**config.mk**
```make
export PLATFORM = asap7
export DESIGN_NAME = second_layer_rolin
export DESIGN_NICKNAME = d
export VERILOG_FILES = /design/src/rtl/bnn_pkg.sv /design/src/rtl/bnn_popcount.sv /design/src/rtl/second_layer_rolin.sv
export SDC_FILE = /design/constraint.sdc
export NUM_CORES = 1
export LEC_CHECK = 0
export ABC_AREA = 1
export BUFFER_PORTS_ARGS = -buffer_cell BUFx2_ASAP7_75t_R
export CAP_MARGIN = 20
export CORE_MARGIN = 1
export CORE_UTILIZATION = 61
export CORNER = TC
export CTS_CLUSTER_SIZE = 25
export DETAILED_ROUTE_END_ITERATION = 10
export HOLD_SLACK_MARGIN = 6.0
export PLACE_DENSITY = 0.83
export RECOVER_POWER = 25
export SYNTH_ARGS = -nofsm -noshare
export SYNTH_HDL_FRONTEND = slang
export SYNTH_SLANG_ARGS = --single-unit
```
**constraint.sdc**
```tcl
# times in ps, capacitances in fF
create_clock -name clk -period 850 [get_ports clk]
set_input_delay 127.5 -clock clk [delete_from_list [all_inputs] [get_ports clk]]
set_output_delay 127.5 -clock clk [all_outputs]
set_load 1 [all_outputs]
```
**src/rtl/bnn_pkg.sv**
```systemverilog
// -----------------------------------------------------------------------------
// bnn_pkg
// Shared definitions for the binarized second-layer classifier.
//   state_e   : FSM state encoding (IDLE=0, SCAN=1, DONE=2)
//   popcnt_w  : number of bits needed to hold a popcount of an n-bit vector
// -----------------------------------------------------------------------------
package bnn_pkg;

   typedef enum logic [1:0] {
      IDLE = 2'd0,
      SCAN = 2'd1,
      DONE = 2'd2
   } state_e;

   // Width of a counter able to hold the values 0..n inclusive.
   function automatic int popcnt_w(input int n);
      return $clog2(n + 1);
   endfunction

endpackage

```
**src/rtl/bnn_popcount.sv**
```systemverilog
// -----------------------------------------------------------------------------
// bnn_popcount
// Purely combinational population count.
// Parameters:
//   WIDTH : width of the input vector
// Ports:
//   bits  : input  [WIDTH-1:0]            vector to count
//   count : output [popcnt_w(WIDTH)-1:0]  number of ones in bits
// -----------------------------------------------------------------------------
module bnn_popcount
   import bnn_pkg::*;
#(
   parameter int WIDTH = 4,
   localparam int CW = popcnt_w(WIDTH)
) (
   input  logic [WIDTH-1:0] bits,
   output logic [CW-1:0]    count
);

   always_comb begin
      count = '0;
      for (int i = 0; i < WIDTH; i++) begin
         count = count + CW'(bits[i]);
      end
   end

endmodule

```
**src/rtl/second_layer_rolin.sv**
```systemverilog
// -----------------------------------------------------------------------------
// second_layer_rolin
// Binarized output layer: scores the captured hidden vector against one binary
// weight row per class (XNOR + popcount), one class per cycle, and reports the
// index of the highest-scoring class (lowest index wins ties).
//
// Parameters:
//   HIDDEN_CNT : hidden-layer bits per inference
//   CLASS_CNT  : number of output classes (>= 2)
//   Weights    : row for class c at [c*HIDDEN_CNT +: HIDDEN_CNT], 1 = +1, 0 = -1
// Ports:
//   clk    : input                       clock, rising edge
//   rst    : input                       asynchronous reset, active low
//   start  : input                       hidden vector valid
//   hidden : input  [HIDDEN_CNT-1:0]     binarized hidden activations
//   klass  : output [$clog2(CLASS_CNT)]  winning class index
//   done   : output                      klass valid
//   score  : output [popcnt_w(HIDDEN_CNT)] winning popcount
//            (present only when SECOND_LAYER_SCORE_OUT_EN is defined)
//
// Optional feature macro: SECOND_LAYER_SCORE_OUT_EN
// -----------------------------------------------------------------------------
module second_layer_rolin
   import bnn_pkg::*;
#(
   parameter int                              HIDDEN_CNT = 4,
   parameter int                              CLASS_CNT  = 4,
   parameter logic [CLASS_CNT*HIDDEN_CNT-1:0] Weights    = '0,
   localparam int SCORE_W = popcnt_w(HIDDEN_CNT),
   localparam int CNT_W   = $clog2(CLASS_CNT)
) (
   input  logic                  clk,
   input  logic                  rst,
   input  logic                  start,
   input  logic [HIDDEN_CNT-1:0] hidden,
   output logic [CNT_W-1:0]      klass,
   output logic                  done
`ifdef SECOND_LAYER_SCORE_OUT_EN
   ,
   output logic [SCORE_W-1:0]    score
`endif
);

   state_e                 state_q, state_d;
   logic [HIDDEN_CNT-1:0]  hidden_q, hidden_d;
   logic [CNT_W-1:0]       cnt_q, cnt_d;
   logic [SCORE_W-1:0]     max_q, max_d;
   logic [CNT_W-1:0]       idx_q, idx_d;
   logic [CNT_W-1:0]       klass_q, klass_d;
   logic                   done_q, done_d;
`ifdef SECOND_LAYER_SCORE_OUT_EN
   logic [SCORE_W-1:0]     score_q, score_d;
`endif

   logic [HIDDEN_CNT-1:0]  row;
   logic [HIDDEN_CNT-1:0]  match;
   logic [SCORE_W-1:0]     cur_score;
   logic                   cnt_last;
   logic                   take;

   // The counter never exceeds CLASS_CNT-1, so the slice stays inside Weights.
   assign row      = Weights[int'(cnt_q)*HIDDEN_CNT +: HIDDEN_CNT];
   assign match    = ~(hidden_q ^ row);
   assign cnt_last = (cnt_q == CNT_W'(CLASS_CNT - 1));
   // Class 0 always seeds the running max; later classes need a strict win,
   // which keeps the lower index on ties.
   assign take     = (cnt_q == '0) || (cur_score > max_q);

   bnn_popcount #(
      .WIDTH (HIDDEN_CNT)
   ) u_popcount (
      .bits  (match),
      .count (cur_score)
   );

   // State register and datapath registers
   always_ff @(posedge clk or negedge rst) begin
      if (!rst) begin
         state_q  <= IDLE;
         hidden_q <= '0;
         cnt_q    <= '0;
         max_q    <= '0;
         idx_q    <= '0;
         klass_q  <= '0;
         done_q   <= 1'b0;
`ifdef SECOND_LAYER_SCORE_OUT_EN
         score_q  <= '0;
`endif
      end else begin
         state_q  <= state_d;
         hidden_q <= hidden_d;
         cnt_q    <= cnt_d;
         max_q    <= max_d;
         idx_q    <= idx_d;
         klass_q  <= klass_d;
         done_q   <= done_d;
`ifdef SECOND_LAYER_SCORE_OUT_EN
         score_q  <= score_d;
`endif
      end
   end

   // Next-state logic
   always_comb begin
      state_d = state_q;
      unique case (state_q)
         IDLE:    if (start) state_d = SCAN;
         SCAN:    if (cnt_last) state_d = DONE;
         // The first DONE cycle always publishes the result; after that the
         // result is held until start is seen low.
         DONE:    if (done_q && !start) state_d = IDLE;
         default: state_d = IDLE;
      endcase
   end

   // Output / datapath logic
   always_comb begin
      hidden_d = hidden_q;
      cnt_d    = cnt_q;
      max_d    = max_q;
      idx_d    = idx_q;
      klass_d  = klass_q;
      done_d   = done_q;
`ifdef SECOND_LAYER_SCORE_OUT_EN
      score_d  = score_q;
`endif
      unique case (state_q)
         IDLE: begin
            done_d = 1'b0;
            if (start) begin
               hidden_d = hidden;
               cnt_d    = '0;
               max_d    = '0;
               idx_d    = '0;
            end
         end
         SCAN: begin
            if (take) begin
               max_d = cur_score;
               idx_d = cnt_q;
            end
            if (!cnt_last) begin
               cnt_d = cnt_q + CNT_W'(1);
            end
         end
         DONE: begin
            if (!done_q) begin
               done_d  = 1'b1;
               klass_d = idx_q;
`ifdef SECOND_LAYER_SCORE_OUT_EN
               score_d = max_q;
`endif
            end else if (!start) begin
               done_d = 1'b0;
            end
         end
         default: done_d = 1'b0;
      endcase
   end

   assign klass = klass_q;
   assign done  = done_q;
`ifdef SECOND_LAYER_SCORE_OUT_EN
   assign score = score_q;
`endif

endmodule

```
==> results.py, run 1 <==
metrics = {
    "synthesis": {
        "synth_area_um2": 14.4,
        "synth_cell_type_count": 19,
        "ys_seq_area_frac": 0.421,
        "ys.warnings.count": 1,
        "avgSynthCellArea_um2": 0.128,
        "syn_inst": 113,
        "ys_ff_latch": 16,
    },
    "clocking": {
        "cts_root_buf": "BUFx2",
        "cts_buffer_depth": 2,
        "cts_tree": "built",
        "clock_sink_count": 16,
        "cts_inserted_buffers": 3,
        "clk_latency_ps": 43,
        "post_cts_resized": 0,
        "cts_hold_buf": 0,
        "htreeDepth": 1,
        "postCtsSetupRepairBufs": 0,
        "clkSlewWorstSetupHoldPaths_ps": 28,
    },
    "routing": {
        "wl_m2_um": 75,
        "drt-vias-per-instance": 5.38,
        "wl_per_cell_um": 1.16,
        "wl_m3_um": 110,
        "top_layer": "M5",
        "drc": 0,
        "drt_iter0_drc": 0,
        "m4_length_um": 8,
        "vias": 936,
        "first_pass_iters": 1,
        "ant_nets": 0,
        "drt_wl_total_um": 201,
    },
    "floorplanning": {
        "fp.dieH_um": 6.86,
        "boundaryPins": 10,
        "core_area_um2": 22.1,
        "std_cell_rows": 17,
        "start_util": 0.654,
        "dieArea_um2": 47.1,
        "die-width_um": 6.86,
    },
    "worst_hold_path": {
        "hold_end": "idx_q[1]",
        "worstHoldPathCells": 3,
        "worstHoldStart": "idx_q[1]",
        "hold_class": "reg2reg",
    },
    "worst_setup_path": {
        "critPathKind": "reg2reg",
        "crit_fanout": 5,
        "regToRegSetupSlack_ps": 481,
        "r2r-start": "hidden_q[1]",
        "crit_arrival_ps": 396,
        "required_ps": 877,
        "end_kind": "flop",
        "start_kind": "flop",
        "cp_common_cell": "AOI21x1",
        "worst_r2r_endpoint": "idx_q[0]",
        "reg2reg_depth": 8,
        "critPathSlowestCell": "FAx1",
        "max_stage_delay_ps": 108,
        "path_cells": "FAx1 -> INVx1 -> NAND2x1 -> OAI21x1 -> AOI21x1 -> AOI21x1 -> NOR3x1 -> NOR2x1",
    },
    "timing": {
        "fin_hold_ws_ps": 69.9,
        "hold_viol_final": 0,
        "tightest_slew_ps": 122,
        "slew_headroom": 0.620,
        "fin_skew_ps": 3.02,
        "rsz0062_at_grt": "false",
        "finalSetupViolCount": 0,
        "setup_tns_ps": 0,
        "fmax_mhz": 2710,
        "report.final.slew_viol_count": 0,
        "period_share": 0.435,
        "fin_crit_ps": 369,
        "setup_slack_ps": 481,
    },
    "layout": {
        "diodes": 0,
        "syn2layout_area_growth_pct": 18.2,
        "finalInstanceArea_um2": 17.0,
        "layout_common_cells": "INVx1 (25), NOR2x1 (18), DFFASRHQNx1 (16), TIEHIx1 (16)",
        "nets": 149,
        "final_common_cell": "INVx1",
        "drive_above_1_share": 0.157,
    },
    "placement": {
        "hpwl_um": 166,
        "dpl_cell_area_um2": 16.7,
        "dpl_worst_slack_ps": 481,
        "portBuffers": 9,
        "gp_congestion": 0.501,
    },
    "global_route": {
        "grt_pass1_wl_um": 356,
        "grt_overflow_total": 0,
        "grt_max_degree": 17,
        "grtUsageTotal": 0.0559,
        "grt_pass1_vias": 915,
    },
    "flow_run": {
        "maxCapViolCount": 0,
    },
    "run_status": {
        "status": "complete, no violations",
    },
}
-- flip-flops by register name, indices dropped and copies added, names as in the netlist --
register / count
hidden_q: 4
max_q: 3
cnt_q: 2
idx_q: 2
klass: 2
state_q: 2
done: 1
-- through the flow --
stage                     utilization  instances
after floorplan                     -        128
after global placement          0.755        170
after detailed placement        0.755        170
after CTS                       0.773        174
after global routing            0.773        174
final                           0.773        174
-- layer usage --
layer,vias up,global-route usage
M7,-,0
M3,27,0.119
M4,9,0.0197
M6,0,0
M1,381,-
M2,519,0.113
M5,0,0.0193
-- kinds of logic after synthesis --
logic type / Yosys count / share of synthesized area
XOR/XNOR: 1 / 0.0111
AND/OR/NAND/NOR: 38 / 0.260
adder cells (fa/ha/maj): 1 / 0.0142
AO/OA/AOI/OAI: 28 / 0.201
other: 1 / 0.00303
flip-flops: 16 / 0.421
buffers and inverters: 28 / 0.0900
-- final cells by class --
class	count	area (um2)
timing repair buffer	9	0.656
fill	108	5.02
tap	34	0.991
sequential	16	6.07
tie	16	0.700
multi-input combinational	68	7.01
clock buffer	4	0.394
inverter	27	1.22
-- how the worst max path moves through the flow --
stage,startpoint,slack [ps],end
2_1_floorplan,hidden_q[1],505,idx_q[0]
3_3_place_gp,hidden_q[1],490,idx_q[0]
3_5_place_dp,hidden_q[1],481,max_q[1]
4_1_cts,hidden_q[1],479,idx_q[0]
5_1_grt,hidden_q[1],463,idx_q[1]
6_report,hidden_q[1],481,idx_q[0]
-- critical path: cells and delay by family (launching register included) --
family          cells  cell delay [ps]
fa+ha+maj           1              108
flops               1               81
buf+inv             1               28
compound gates      3               79
simple gates        3               55
-- cell usage after synthesis, drive strengths merged --
cell / instances / area share
NAND2: 7 / 0.042
BUF: 1 / 0.0051
TIEHI: 1 / 0.0030
OAI21: 6 / 0.049
INV: 27 / 0.085
OA21: 1 / 0.0071
NOR2: 19 / 0.12
DFFASRHQN: 16 / 0.42
OR3: 1 / 0.0061
FA: 1 / 0.014
AOI21: 9 / 0.073
AO21: 12 / 0.073
AND3: 2 / 0.012
XNOR2: 1 / 0.011
AND2: 4 / 0.024
NOR3: 5 / 0.056
Power of run 1 is left out: the tool's default activity adds up to more than one toggle a clock period on the data nets, which glitch-free logic cannot reach.
==> run 2, diff against run 1 <==
--- a/config.mk
+++ b/config.mk
@@ -5,16 +5,16 @@
 export SDC_FILE = /design/constraint.sdc
 export NUM_CORES = 1
 export LEC_CHECK = 0
-export ABC_AREA = 1
+export ABC_AREA = 0
 export BUFFER_PORTS_ARGS = -buffer_cell BUFx2_ASAP7_75t_R
 export CAP_MARGIN = 20
 export CORE_MARGIN = 1
-export CORE_UTILIZATION = 61
+export CORE_UTILIZATION = 56
 export CORNER = TC
 export CTS_CLUSTER_SIZE = 25
 export DETAILED_ROUTE_END_ITERATION = 10
 export HOLD_SLACK_MARGIN = 6.0
-export PLACE_DENSITY = 0.83
+export PLACE_DENSITY = 0.78
 export RECOVER_POWER = 25
 export SYNTH_ARGS = -nofsm -noshare
 export SYNTH_HDL_FRONTEND = slang
==> constraint.sdc (replaced) <==
# times in ps, capacitances in fF
create_clock -name clk -period 380 [get_ports clk]
set_input_delay 57 -clock clk [delete_from_list [all_inputs] [get_ports clk]]
set_output_delay 57 -clock clk [all_outputs]
set_load 1 [all_outputs]
==> results.py, run 2 <==
metrics = {
    "run_status": {
        "status": "complete, no violations",
    },
    "layout": {
        "drive_above_1_share": 0.243,
        "layout_common_cells": "DFFASRHQNx1 (16), TIEHIx1 (16), INVx1 (14)",
        "largest_registers": "hidden_q: 4 flops, max_q: 3 flops",
        "diodes": 0,
        "top_register": "hidden_q",
        "syn2layout_area_growth_pct": 18.6,
        "largest_register_ffs": 4,
        "regArea_um2": 6.07,
        "nets": 117,
        "multiInputGateArea_um2": 5.03,
        "final.fill_count": 102,
    },
    "pwr": {
        "irDropWorstVdd_mv": 6.89,
        "power_leakage_nw": 7.74,
        "power_mw": 0.302,
        "p_per_area_nw_per_um2": 21200,
    },
    "routing": {
        "drt-vias-per-instance": 5.76,
        "drt_wl_total_um": 186,
        "drt_iter0_drc": 34,
        "vias": 800,
        "m4_length_um": 17,
        "wl_m3_um": 94,
        "ant_nets": 0,
        "wl_per_cell_um": 1.34,
        "wl_m2_um": 66,
        "first_pass_iters": 2,
        "drc": 0,
    },
    "clocking": {
        "post_cts_resized": 0,
        "cts_root_buf": "BUFx2",
        "clkSlewWorstSetupHoldPaths_ps": 26,
        "clk_latency_ps": 43,
        "clock_sink_count": 16,
        "htreeDepth": 1,
        "cts_buffer_depth": 2,
        "cts_inserted_buffers": 3,
        "cts_tree": "built",
        "cts_hold_buf": 0,
        "postCtsSetupRepairBufs": 0,
    },
    "worst_setup_path": {
        "cp_common_cell": "AO32x1",
        "critPathKind": "reg2reg",
        "end_kind": "flop",
        "crit_fanout": 4,
        "start_kind": "flop",
        "path_cells": "FAx1 -> INVx1 -> AND4x2 -> AO221x1 -> AO32x1 -> AO32x1",
        "max_stage_delay_ps": 98,
        "critPathSlowestCell": "FAx1",
        "crit_arrival_ps": 387,
        "required_ps": 406,
    },
    "synthesis": {
        "ys.flop_type": "DFFASRHQNx1",
        "synth.area.top_cells": "DFFASRHQNx1 (50%), AO21x1 (7.3%), INVx1 (5.1%)",
        "yosysTopAreaCellShare": 0.504,
        "synth_common_cells": "DFFASRHQNx1 (16), INVx1 (14), AO21x1 (10)",
        "syn_inst": 83,
        "yosysMostFrequentCell": "DFFASRHQNx1",
        "yosys.area.top_type": "DFFASRHQNx1",
        "async_reset_ff_frac": 1.00,
        "ys_ff_latch": 16,
        "avgSynthCellArea_um2": 0.145,
        "synth_area_um2": 12.0,
        "ys_seq_area_frac": 0.504,
        "ys.warnings.count": 1,
        "synth_cell_type_count": 24,
    },
    "floorplanning": {
        "boundaryPins": 10,
        "core_area_um2": 19.8,
        "fp.dieH_um": 6.64,
        "start_util": 0.607,
        "dieArea_um2": 44.0,
        "std_cell_rows": 16,
        "die-width_um": 6.64,
    },
    "timing": {
        "finalSetupViolCount": 0,
        "slew_headroom": 0.669,
        "report.final.slew_viol_count": 0,
        "period_share": 0.950,
        "hold_viol_final": 0,
        "fmax_mhz": 2770,
        "fin_skew_ps": 3.26,
        "setup_tns_ps": 0,
        "rsz0062_at_grt": "false",
        "fin_crit_ps": 361,
        "tightest_slew_ps": 106,
    },
    "worst_hold_path": {
        "hold_class": "in2async",
    },
    "placement": {
        "portBuffers": 9,
        "gp_congestion": 0.487,
        "hpwl_um": 142,
    },
    "global_route": {
        "grt_pass1_wl_um": 323,
        "grtUsageTotal": 0.0588,
        "grt_overflow_total": 0,
        "grt_max_degree": 17,
        "grt_pass1_vias": 785,
    },
    "flow_run": {
        "maxCapViolCount": 0,
    },
}
[run 2: worst max-delay path: cells and delay by family (launching register included)]
family	cells	cell delay [ps]
fa+ha+maj	1	98
buf+inv	1	22
flops	1	81
compound gates	3	98
simple gates	1	43
[run 2: logic make-up (layout without fill, tap and decap cells)]
| logic type | count (synthesis) | after routing | share of synthesized area |
|---|---|---|---|
| DFF | 16 | 16 | 0.504 |
| and+or+nand+nor | 18 | 18 | 0.140 |
| adders and majority gates | 1 | 1 | 0.0169 |
| AOI/OAI and AO/OA | 28 | 28 | 0.247 |
| buffers and inverters | 18 | 27 | 0.0751 |
| other | 1 | 16 | 0.00363 |
| xor gates and xnor gates | 1 | 1 | 0.0133 |
[run 2: per-layer routing]
layer  vias to the layer above  share of wire  track usage
M1                         313              -            -
M2                         435           0.35        0.122
M3                          42           0.51        0.121
M4                          10          0.091       0.0216
M5                           0          0.038       0.0251
M6                           0              0            0
M7                           -              0            0
[run 2: worst paths after layout]
path	slack (ps)	end	start	cells past startpoint
worst max-delay path	19	idx_q[0]	hidden_q[1]	6
worst min-delay path	15	hidden_q[1]	rst	1
worst max register to register	19	idx_q[0]	hidden_q[1]	6
worst min register to register	70	klass[1]	klass[1]	2
max in group asynchronous	346	idx_q[0]	rst	1
min in group clk	31	hidden_q[3]	hidden[3]	2
[run 2: report_power, final]
group	switching (mW)	total [mW]	internal [mW]
sequential	0.0272	0.112	0.0849
clock	0.0143	0.0225	0.00821
combinational	0.0814	0.168	0.0862
[run 2: area by class of cell]
cell class	instances	share of cell area
clock buffers	3	0.0153
repair buffers	9	0.0459
flip-flops and latches	16	0.424
inverters	15	0.0480
tie cells	16	0.0490
multi-input cells	48	0.352
well taps	32	0.0653
[run 2: through the flow]
stage	setup slack (ps)	cells	util	hold WS [ps]	area (um2)
2_1_floorplan	39.9	98	-	35.8	12.7
3_3_place_gp	29.1	136	0.710	66.6	14.1
5_1_grt	2.56	139	0.721	15.6	14.3
4_1_cts	18.7	139	0.721	15.6	14.3
3_5_place_dp	19.7	136	0.710	66.7	14.1
6_report	19.0	139	0.721	14.6	14.3
(Power assumes the default switching activity.)
==> run 3, diff against run 2 <==
--- a/config.mk
+++ b/config.mk
@@ -9,13 +9,16 @@
 export BUFFER_PORTS_ARGS = -buffer_cell BUFx2_ASAP7_75t_R
 export CAP_MARGIN = 20
 export CORE_MARGIN = 1
-export CORE_UTILIZATION = 56
+export CORE_UTILIZATION = 57
 export CORNER = TC
 export CTS_CLUSTER_SIZE = 25
 export DETAILED_ROUTE_END_ITERATION = 10
 export HOLD_SLACK_MARGIN = 6.0
-export PLACE_DENSITY = 0.78
+export PLACE_DENSITY = 0.79
 export RECOVER_POWER = 25
+export SETUP_SLACK_MARGIN = 30.0
 export SYNTH_ARGS = -nofsm -noshare
 export SYNTH_HDL_FRONTEND = slang
+export SYNTH_HIERARCHICAL = 1
+export SYNTH_MINIMUM_KEEP_SIZE = 0
 export SYNTH_SLANG_ARGS = --single-unit
==> results.py, run 3 <==
metrics = {
    "run_status": {
        "status": "complete, no violations",
    },
    "layout": {
        "top_register": "hidden_q",
        "drive_above_1_share": 0.324,
        "finalInstanceArea_um2": 15.4,
        "layout_common_cells": "DFFASRHQNx1 (16), TIEHIx1 (16), BUFx2 (12)",
        "nets": 120,
        "largest_registers": "hidden_q: 4 flops, max_q: 3 flops",
        "diodes": 0,
        "final.fill_count": 112,
        "largest_register_ffs": 4,
        "syn2layout_area_growth_pct": 22.5,
    },
    "timing": {
        "report.final.slew_viol_count": 0,
        "fin_skew_ps": 3.16,
        "hold_viol_final": 0,
        "setup_slack_ps": 37.8,
        "fin_crit_ps": 342,
        "period_share": 0.901,
        "finalSetupViolCount": 0,
        "rsz0062_at_grt": "false",
        "fmax_mhz": 2920,
        "slew_headroom": 0.718,
        "tightest_slew_ps": 90.1,
        "setup_tns_ps": 0,
    },
    "placement": {
        "dpl_worst_slack_ps": 37.0,
        "gp_congestion": 0.484,
        "portBuffers": 9,
        "hpwl_um": 146,
        "dpl_cell_area_um2": 14.8,
    },
    "synthesis": {
        "synth_cell_type_count": 27,
        "ys.flop_type": "DFFASRHQNx1",
        "synth.area.top_cells": "DFFASRHQNx1 (48%), AO221x2 (5.1%), AO21x1 (4.9%)",
        "synth_common_cells": "DFFASRHQNx1 (16), INVx1 (10), AO21x1 (7)",
        "yosysMostFrequentCell": "DFFASRHQNx1",
        "ys_seq_area_frac": 0.483,
        "yosys.area.top_type": "DFFASRHQNx1",
        "ys_ff_latch": 16,
        "avgSynthCellArea_um2": 0.155,
        "synth_area_um2": 12.6,
        "syn_inst": 81,
        "yosysTopAreaCellShare": 0.483,
        "ys.warnings.count": 33,
        "async_reset_ff_frac": 1.00,
    },
    "pwr": {
        "power_leakage_nw": 9.23,
        "irDropWorstVdd_mv": 6.39,
        "p_per_area_nw_per_um2": 20800,
    },
    "worst_setup_path": {
        "required_ps": 406,
        "path_delay_family": "compound AO/OA/AOI/OAI gates",
        "critPathKind": "reg2reg",
        "max_stage_delay_ps": 70,
        "crit_fanout": 6,
        "start_kind": "flop",
        "end_kind": "flop",
        "regToRegSetupSlack_ps": 38,
        "crit_arrival_ps": 369,
        "path_cells": "INVx1 -> FAx1 -> AND4x2 -> NOR2x2 -> OA211x2 -> AO21x2 -> AO221x2 -> OAI21x1",
        "critPathSlowestCell": "DFFASRHQNx1",
        "critPathBufInv": 1,
    },
    "routing": {
        "first_pass_iters": 4,
        "wl_m2_um": 68,
        "wl_per_cell_um": 1.32,
        "m4_length_um": 21,
        "drt_wl_total_um": 191,
        "drc": 0,
        "vias": 834,
        "wl_m3_um": 93,
        "ant_nets": 0,
        "drt-vias-per-instance": 5.75,
        "drt_iter0_drc": 45,
    },
    "clocking": {
        "cts_tree": "built",
        "cts_inserted_buffers": 3,
        "post_cts_resized": 0,
        "htreeDepth": 1,
        "cts_root_buf": "BUFx2",
        "cts_buffer_depth": 2,
        "clk_latency_ps": 44,
        "clock_sink_count": 16,
        "clkSlewWorstSetupHoldPaths_ps": 28,
    },
    "worst_hold_path": {
        "hold_class": "in2async",
    },
    "floorplanning": {
        "core_area_um2": 21.3,
        "boundaryPins": 10,
        "dieArea_um2": 44.8,
        "std_cell_rows": 17,
        "start_util": 0.590,
        "fp.dieH_um": 6.70,
        "die-width_um": 6.70,
    },
    "global_route": {
        "grt_pass1_vias": 793,
        "grt_max_degree": 17,
        "grt_pass1_wl_um": 324,
        "grtUsageTotal": 0.0585,
        "grt_overflow_total": 0,
    },
    "flow_run": {
        "maxCapViolCount": 0,
    },
}
## run 3: per-layer routing
metal / GRT usage / vias to the layer above / part of all wire
M1: - / 327 / -
M2: 0.133 / 441 / 0.36
M3: 0.111 / 56 / 0.49
M4: 0.0194 / 10 / 0.11
M5: 0.0269 / 0 / 0.042
M6: 0 / 0 / 0
M7: 0 / - / 0
## run 3: power breakdown
| part | total (mW) | switching [mW] | internal [mW] | leakage (nW) |
|---|---|---|---|---|
| logic | 0.188 | 0.0941 | 0.0941 | 6.12 |
| clock network | 0.0324 | 0.0155 | 0.0169 | 0.443 |
| registers | 0.0998 | 0.0230 | 0.0768 | 2.67 |
| total | 0.320 | 0.133 | 0.188 | 9.23 |
## run 3: timing repair
item / CTS / global route
hold buffers: 0 / 0
setup buffers: 0 / 2
endpoints found under the setup margin: 0 / 5
## run 3: layout make-up
type	count	area, um2	share of cell area
flip-flops and latches	16	6.07	0.394
multi-input cells	52	5.80	0.377
repair buffers	13	1.01	0.0653
well taps	34	0.991	0.0644
tie cells	16	0.700	0.0455
inverters	10	0.437	0.0284
clock buffers	4	0.394	0.0256
## run 3: per-stage QoR
stage | hold slack [ps] | util | power (mW) | std cells
CTS | 13.5 | 0.714 | 0.317 | 143
detailed placement | 58.5 | 0.696 | 0.285 | 139
global route | 13.0 | 0.722 | 0.333 | 145
finish | 13.6 | 0.722 | 0.320 | 145
floorplan | 35.8 | - | 0.257 | 96
global placement | 58.1 | 0.696 | 0.281 | 139
## run 3: final timing paths
check / from / endpoint / cells past startpoint
min in group clk: hidden[2] / hidden_q[2] / 2
worst max-delay path: hidden_q[1] / idx_q[1] / 8
worst min register to register: klass[0] / klass[0] / 1
max in group asynchronous: rst / hidden_q[1] / 1
worst max register to register: hidden_q[1] / idx_q[1] / 8
worst min-delay path: rst / klass[1] / 1
## run 3: logic make-up (layout without fill, tap and decap cells)
family | count (synthesis) | in the layout | share of synthesized area
buffers and inverters | 12 | 27 | 0.0522
other | 1 | 16 | 0.00348
XOR/XNOR | 1 | 1 | 0.0128
flip-flops | 16 | 16 | 0.483
adder cells (fa/ha/maj) | 1 | 1 | 0.0162
AO/OA/AOI/OAI | 29 | 29 | 0.271
AND/OR/NAND/NOR | 21 | 21 | 0.161
